File: config.mk
export PLATFORM = ihp-sg13g2
export DESIGN_NAME = reg_calculator
export DESIGN_NICKNAME = d
export VERILOG_FILES = /design/src/rtl/calc_pkg.sv /design/src/rtl/calc_alu.sv /design/src/rtl/reg_calculator.sv
export SDC_FILE = /design/constraint.sdc
export NUM_CORES = 1
export LEC_CHECK = 0
export BUFFER_PORTS_ARGS = -buffer_cell sg13g2_buf_2
export CORE_AREA = 18 18 116 119
export DETAILED_ROUTE_END_ITERATION = 16
export DIE_AREA = 0 0 134 137
export GPL_ROUTABILITY_DRIVEN = 0
export REMOVE_ABC_BUFFERS = 1
export SETUP_SLACK_MARGIN = 0.5
export SYNTH_ARGS = -nofsm -noshare
export SYNTH_HDL_FRONTEND = slang
export SYNTH_HIERARCHICAL = 1
export SYNTH_SLANG_ARGS = --single-unit
File: constraint.sdc
create_clock -name clk -period 3.8 [get_ports clk]
set_input_delay 0.38 -clock clk [delete_from_list [all_inputs] [get_ports clk]]
set_output_delay 0.38 -clock clk [all_outputs]
set_load 0.03 [all_outputs]
File: src/rtl/calc_pkg.sv
// rtl/calc_pkg.sv - shared widths, opcode enum and data type for reg_calculator
package calc_pkg;

  localparam int DATA_W = 4;
  localparam int ADDR_W = 2;
  localparam int NREGS  = 4;

  typedef logic signed [DATA_W-1:0] data_t;

  typedef enum logic [2:0] {
    OP_AND  = 3'b000,
    OP_OR   = 3'b001,
    OP_ADD  = 3'b010,
    OP_RSVD = 3'b011,
    OP_ANDN = 3'b100,
    OP_ORN  = 3'b101,
    OP_SUB  = 3'b110,
    OP_SLT  = 3'b111
  } alu_op_e;

endpackage

File: src/rtl/calc_alu.sv
// rtl/calc_alu.sv - combinational 4-bit signed ALU; zero/ovf flags under CALC_FLAGS_EN
module calc_alu
  import calc_pkg::*;
(
  input  data_t   a,
  input  data_t   b,
  input  alu_op_e op,
`ifdef CALC_FLAGS_EN
  output logic    zero,
  output logic    ovf,
`endif
  output data_t   y
);

  always_comb begin
    y = '0;
    case (op)
      OP_AND:  y = a & b;
      OP_OR:   y = a | b;
      OP_ADD:  y = a + b;
      OP_RSVD: y = '0;
      OP_ANDN: y = a & ~b;
      OP_ORN:  y = a | ~b;
      OP_SUB:  y = a - b;
      // true signed compare, so -8 < 7 holds even though -8-7 wraps positive
      OP_SLT:  y = (a < b) ? data_t'(1) : data_t'(0);
      default: y = '0;
    endcase
  end

`ifdef CALC_FLAGS_EN
  always_comb begin
    zero = (y == '0);
    ovf  = 1'b0;
    case (op)
      OP_ADD:  ovf = (a[DATA_W-1] == b[DATA_W-1]) && (y[DATA_W-1] != a[DATA_W-1]);
      OP_SUB:  ovf = (a[DATA_W-1] != b[DATA_W-1]) && (y[DATA_W-1] != a[DATA_W-1]);
      default: ovf = 1'b0;
    endcase
  end
`endif

endmodule

File: src/rtl/reg_calculator.sv
// rtl/reg_calculator.sv - four-register file feeding calc_alu, written every edge
// Optional flag outputs zero/ovf enabled by CALC_FLAGS_EN.
module reg_calculator
  import calc_pkg::*;
(
  input  logic              clk,
  input  logic              rst_n,
  input  logic [ADDR_W-1:0] rd_addr,
  input  logic [DATA_W-1:0] immediate,
  input  logic [ADDR_W-1:0] we_addr,
  input  logic [2:0]        control,
`ifdef CALC_FLAGS_EN
  output logic              zero,
  output logic              ovf,
`endif
  output logic [DATA_W-1:0] rd_data
);

  data_t regs [NREGS];
  data_t alu_a;
  data_t alu_y;

  assign alu_a   = regs[rd_addr];
  assign rd_data = alu_a;

  calc_alu u_alu (
    .a    (alu_a),
    .b    (data_t'(immediate)),
    .op   (alu_op_e'(control)),
`ifdef CALC_FLAGS_EN
    .zero (zero),
    .ovf  (ovf),
`endif
    .y    (alu_y)
  );

  // No write enable: holding a value means writing it back through the ALU.
  always_ff @(posedge clk or negedge rst_n) begin
    if (!rst_n) begin
      for (int i = 0; i < NREGS; i++) begin
        regs[i] <= '0;
      end
    end else begin
      regs[we_addr] <= alu_y;
    end
  end

endmodule

==> run summary, run 1 <==
The run finished with clean final reports. The number of buffers added by the clock tree synthesis step is 5. The post-cts gate resize count came out at 0.

The I/O pin total came out at 17. Setup violations remaining at the end of the flow were counted as 0. The required time at the worst-slack endpoint is 3.86 ns. The type of the tightest min-delay check is register to register. The post-detailed-placement half-perimeter wirelength came out at 3.29 mm. The worst setup path is captured at a register.

Synthesis inferred 16 register bits. The largest registers in the layout are regs (16). TritonCTS built the clock tree. The final setup TNS came out at 0 ns. The number of pins with negative max-slew slack in the final report came out at 0. Setup repair after global routing left no endpoint under its margin. Global routing finished with a remaining overflow of 0. The number of standard cells in the layout, taps in and fillers out is 163. The starting density of the core came out at 0.242. The number of hold buffers added after CTS is 0. In the routed design, unresolved DRC markers number 0. The first global-routing pass estimated 6.65 mm of wire. The instance count after placement with tap cells included is 158. The worst clock skew came out at 0.00197 ns. The total wirelength of the detailed-routed design came out at 4.11 mm. The smallest clock period supported by the final layout is computed as 1.98 ns. The count of TritonRoute iterations in the first routing pass came out at 4. The post-CTS clock slew at the launch and capture registers of the worst setup and hold paths is 0.04 ns. The share of post-route cells with drive strength above 1 is 0.166. The count of final hold-check violations came out at 0. The final core area utilization came out at 0.258.

Using the TritonRoute via totals, the vias-per-cell ratio works out to 6.56. The cell count after synthesis came out at 141. Entering global routing, the biggest net connects 9 pins. The warning count from the yosys run came out at 4. The headroom to the max-slew limit came out at 0.890.

Ranked by flip-flop count, first place goes to regs. The clock insertion delay at the later pin of the skew report is 0.18 ns. Input and output buffers added on the ports amount to 16. The via count of the first global-routing pass came out at 1,069. The number of tapcells is 0. The setup fix buffers added after clock tree synthesis came out at 0. The slew of the pin with the lowest slew margin is 0.275 ns.

The number of max-fanout violations in the final report came out at 0. The final clock period utilization by the worst path is 0.522. The static power due to leakage came out at 455 nW. The total via count in the routed design came out at 1,070. The maximum fanout along the worst path came out at 8. STA classifies the critical path startpoint as an input pin. The maximum clock frequency is 0.504 GHz. The arrival time of data at the critical path endpoint came out at 2.04 ns.

The mapped cell area came out at 2320 µm². The average wire per cell in the routed design came out at 25.2 µm. The total area inside the core boundary comes to 9580 µm². The count of max-cap constraint violations came out at 0.

The clock net sink count is 16. The worst setup path is of the input pin to register kind. The total power per unit cell area came out at 273 nW/µm².

The register with the most flip-flops in the layout has 16 of them. The maximum vdd drop came out at 0.00256 V. Dividing the synthesized area by the synthesized cell count gives 16.4 µm². The area added between synthesis and finish came out at 6.50%. The count of nets left with antenna violations once routing finished came out at 0. The number of rows created at floorplan is 26. The floorplan step set the die width to 134 µm. The starting DRC count in detailed routing came out at 53. The number of library cell types mapped by synthesis is 29.

The share of synthesized area occupied by flip-flops and latches came out at 0.338. Power comes to 0.675 mW. The initial antenna violation count is 0. The net count of the finished layout is 178. The global-route total usage across every layer came out at 0.0323.

The die covers 18,400 µm². The H-tree was split into 2 levels. The largest buffer count on any clock path is 2. The root buffer cell is sg13g2_buf_4.

From bottom edge to top edge, the die measures 137 µm. The number of inserted diodes came out at 0.
## final timing paths
path	slack (ns)	depth (start not counted)	to	from
min reg2reg	0.32	1	regs[5]	regs[5]
max	1.82	9	regs[15]	rd_addr[0]
min in group asynchronous	0.41	1	regs[14]	rst_n
max reg2reg	2.02	8	regs[15]	regs[0]
max in group asynchronous	3.14	2	regs[11]	rst_n
min	0.32	1	regs[5]	regs[5]
## through the flow
stage               cell area, µm²  worst slack, ns  hold slack, ns
finish                        2470             1.82           0.319
global route                  2470             1.68           0.331
CTS                           2470             1.82           0.320
detailed placement            2400             1.63           0.311
global placement              2400             1.68           0.310
floorplan                     2180             1.96           0.299
## critical path, cell delays in order
cell and delay, ns:
sg13g2_buf_2 0.12, sg13g2_mux4_1 0.28, sg13g2_buf_1 0.15, sg13g2_nand3b_1 0.18, sg13g2_a22oi_1 0.23, sg13g2_mux2_2 0.23, sg13g2_a21o_1 0.12, sg13g2_o21ai_1 0.20
sg13g2_mux2_1 0.15
## area by class of cell
type / instances / area [µm²]
clock buffer: 5 / 72.6
fill: 660 / 7110
multi-input combinational: 108 / 1350
sequential: 16 / 784
timing repair buffer: 26 / 218
inverter: 8 / 43.5
## metal layers
metal	vias to the layer above	routed length, µm	GRT usage
Metal5	-	0	0
Metal4	0	41	0
Metal3	9	1930	0.0531
Metal2	495	2150	0.0786
Metal1	566	-	-
## logic make-up (layout without fill, tap and decap cells)
group,after synthesis,after routing,synth area share
xor+xnor,8,8,0.0501
compound gates,33,33,0.147
simple gates,45,45,0.177
mux,22,22,0.208
buf+inv,17,39,0.0791
flops,16,16,0.338
## report_power, final
| group | switching, mW | internal, mW |
|---|---|---|
| logic | 0.133 | 0.119 |
| clock network | 0.0364 | 0.0481 |
| registers | 0.0213 | 0.317 |
| total | 0.190 | 0.484 |
## cell usage after synthesis, drive strengths merged
cell type  instances  share of area
nor4               2         0.0094
nor3               4          0.016
dfrbpq            16           0.34
nand3              6          0.023
mux4               4          0.066
nand2              9          0.030
inv                8          0.019
nor2b              9          0.038
mux2              18           0.14
nand2b             4          0.016
buf                9          0.060
a22oi              3          0.014
or2                1         0.0039
o21ai             14          0.055
nand3b             2          0.011
xnor2              3          0.019
a21oi              8          0.031
nor2               4          0.014
and2               4          0.016
a21o               4          0.022
a221oi             4          0.025
xor2               5          0.031
## layout by cell type (no fill, tap or decap), types with 6 or more instances in the layout
cell type,netlist,routed
sg13g2_nand3_1,6,6
sg13g2_a21oi_1,8,8
sg13g2_nand2_1,8,8
sg13g2_buf_2,2,16
sg13g2_o21ai_1,14,14
sg13g2_mux2_1,16,16
sg13g2_dfrbpq_1,16,16
sg13g2_nor2b_1,7,7
sg13g2_inv_1,8,8
sg13g2_buf_1,4,10
Note: power is estimated with default switching activity, not from simulation.
==> inputs of run 2 (changes only) <==
==> constraint.sdc (replaced) <==
create_clock -name clk -period 2 [get_ports clk]
set_input_delay 0.2 -clock clk [delete_from_list [all_inputs] [get_ports clk]]
set_output_delay 0.2 -clock clk [all_outputs]
set_load 0.03 [all_outputs]
==> run 2 against run 1 <==
  * Final cell count is 8.6% higher
  * First-iteration DRC count is 7.5% lower
  * Critical path depth is 1 higher
  * Power is 100% higher
  * Largest power group unchanged
==> run summary, run 2 (synthesized netlist as in run 1, its figures left out) <==
The area of the core region was 9580 µm² (unchanged). The count of TritonRoute iterations in the first routing pass came out at 4 (unchanged). STA classifies the critical path endpoint as a register.

The clock net sink count was 16 (unchanged). The tightest min-delay check is of the input pin to asynchronous set/reset pin type. The arrival time of data at the critical path endpoint is 1.52 ns (-0.52 ns). The largest buffer count on any clock path is 2 (unchanged). The share of post-route cells with drive strength above 1 is 0.220 (+0.0547). The via count of the first global-routing pass is 1,083 (+1.3%).

TritonCTS built the clock tree. The instance count after placement with tap cells included came out at 158 (unchanged). The chip height is 137 µm (unchanged). The maximum clock frequency came out at 0.688 GHz. The maximum vdd drop is 0.00533 V (+110%). The final core area utilization is 0.272 (+0.0148). The number of tapcells is 0 (unchanged). The first-pass GRT wire length came out at 6.45 mm (-2.9%). The post-detailed-placement half-perimeter wirelength is 3.16 mm (-3.8%). The number of inserted diodes is 0 (unchanged). The count of max-cap constraint violations came to 0 (unchanged). The number of pins with negative max-slew slack in the final report is 0 (unchanged).

The clock insertion delay at the later pin of the skew report is 0.18 ns (about the same). The initial antenna violation count came out at 0 (unchanged). The post-CTS clock slew at the launch and capture registers of the worst setup and hold paths is 0.04 ns (about the same).

The static power due to leakage came out at 448 nW (-1.6%). The placed cell area came out at 2400 µm² (unchanged). The slew of the pin with the lowest slew margin came out at 0.289 ns (+0.0141 ns). The global-route total usage across every layer is 0.0313 (-0.000990). The count of final hold-check violations was 0 (unchanged). The depth of the CTS H-tree came to 2 (unchanged).

The number of max-fanout violations in the final report is 0 (unchanged). The required time at the worst-slack endpoint is 2.06 ns (-1.80 ns). The total via count in the routed design is 1,130 (+5.6%). The count of buffers from port buffering is 16 (unchanged). The largest registers in the layout are regs (16). The number of DRC violations after detailed routing is 0 (unchanged). The maximum number of pins on one net before global-route repair came out at 9 (unchanged). The starting DRC count in detailed routing was 49 (-7.5%). The total wirelength of the detailed-routed design came to 4.35 mm (+5.8%).

The final setup TNS is 0 ns (unchanged). The total power per unit cell area is 519 nW/µm² (+90%). The worst hold slack is 0.186 ns (-0.133 ns).

The width of the die came out at 134 µm (unchanged). regs holds more flip-flops than any other register. The headroom to the max-slew limit was 0.885 (-0.00564). The library cell used most frequently in the layout, excluding fill and tap cells, is sg13g2_buf_2. The post-layout minimum cycle time is 1.45 ns. The maximum fanout along the worst path is 4 (-4). The number of buffers added by the clock tree synthesis step came to 5 (unchanged). The number of nets with antenna violations after detailed routing came out at 0 (unchanged). The run finished with clean final reports. The final clock period utilization by the worst path is 0.726. The cell sitting at the root of the clock tree is a sg13g2_buf_4. The global route total overflow is 0 (unchanged).

The number of standard cells in the layout, taps in and fillers out is 177 (+8.6%). The I/O pin total came out at 17 (unchanged). The post-detailed-route via-to-cell ratio came out at 6.38 (-2.7%).

The final number of setup-violating endpoints came out at 0 (unchanged). The die footprint is 18,400 µm² (unchanged). The worst setup path is launched from a register. The worst clock skew came out at 0.00218 ns (+0.000207 ns). The starting density of the core came out at 0.242 (unchanged). The critical path in this run is classified as register to register. The cell area after layout is 2610 µm² (+5.7%). The area added between synthesis and finish came out at 12.6%. Setup repair after global routing could not meet its margin everywhere. The flip-flop count of the largest register after layout is 16 (unchanged).

The net count of the finished layout is 192 (+7.9%). The average wire per cell in the routed design is 24.6 µm (-2.6%). The library cells used most frequently in the layout, excluding fill and tap cells, are sg13g2_buf_2, sg13g2_mux2_1, sg13g2_buf_1.

The number of rows created at floorplan was 26 (unchanged).
## run 2: cell types whose count changed in the layout (fill, tap and decap cells not counted), sizes merged
| cell | previous run | this run |
|---|---|---|
| buf | 31 | 45 |
## run 2: worst max-delay path, cell delays in order, from the launching register on
cell,delay (ns)
sg13g2_dfrbpq_2,0.18
sg13g2_mux4_1,0.21
sg13g2_nand3b_1,0.13
sg13g2_a22oi_1,0.12
sg13g2_buf_2,0.12
sg13g2_buf_1,0.07
sg13g2_nor2_1,0.03
sg13g2_or2_1,0.10
sg13g2_a221oi_1,0.15
sg13g2_buf_2,0.13
sg13g2_mux2_1,0.10
## run 2: area by class of cell
type | count | area (µm²)
fillers | 653 | 6970
inverters | 8 | 43.5
flip-flops and latches | 16 | 787
clock buffers | 5 | 72.6
repair buffers | 40 | 339
multi-input cells | 108 | 1370
## run 2: final timing paths
check / startpoint / to / slack [ns] / cells past startpoint
max: regs[0] / regs[12] / 0.55 / 10
min: rst_n / regs[14] / 0.19 / 1
max reg2reg: regs[0] / regs[12] / 0.55 / 10
min reg2reg: regs[7] / regs[7] / 0.32 / 1
max in group asynchronous: rst_n / regs[4] / 1.53 / 2
min in group clk: regs[7] / regs[7] / 0.32 / 1
## run 2: what timing repair did
item	CTS	global route
setup buffers	6	8
pin swaps	3	4
hold buffers	0	0
resized for setup	0	8
setup endpoints to repair	8	16
gates cloned	0	0
## run 2: stage by stage
step,setup WS (ns),total power [mW]
floorplan,0.341,0.987
global placement,0.241,1.12
detailed placement,0.193,1.12
CTS,0.496,1.31
global route,0.464,1.42
finish,0.547,1.35
## run 2: report_power, final
part	internal, mW	total, mW	switching, mW
combinational	0.275	0.551	0.276
sequential	0.605	0.642	0.0372
clock	0.0914	0.162	0.0702
total	0.971	1.35	0.383
## run 2: per-layer routing
metal / vias up / routed length, µm / global-route usage
Metal2: 502 / 2360 / 0.0773
Metal3: 37 / 1860 / 0.0506
Metal4: 0 / 125 / 0
Metal1: 591 / - / -
Metal5: - / 0 / 0
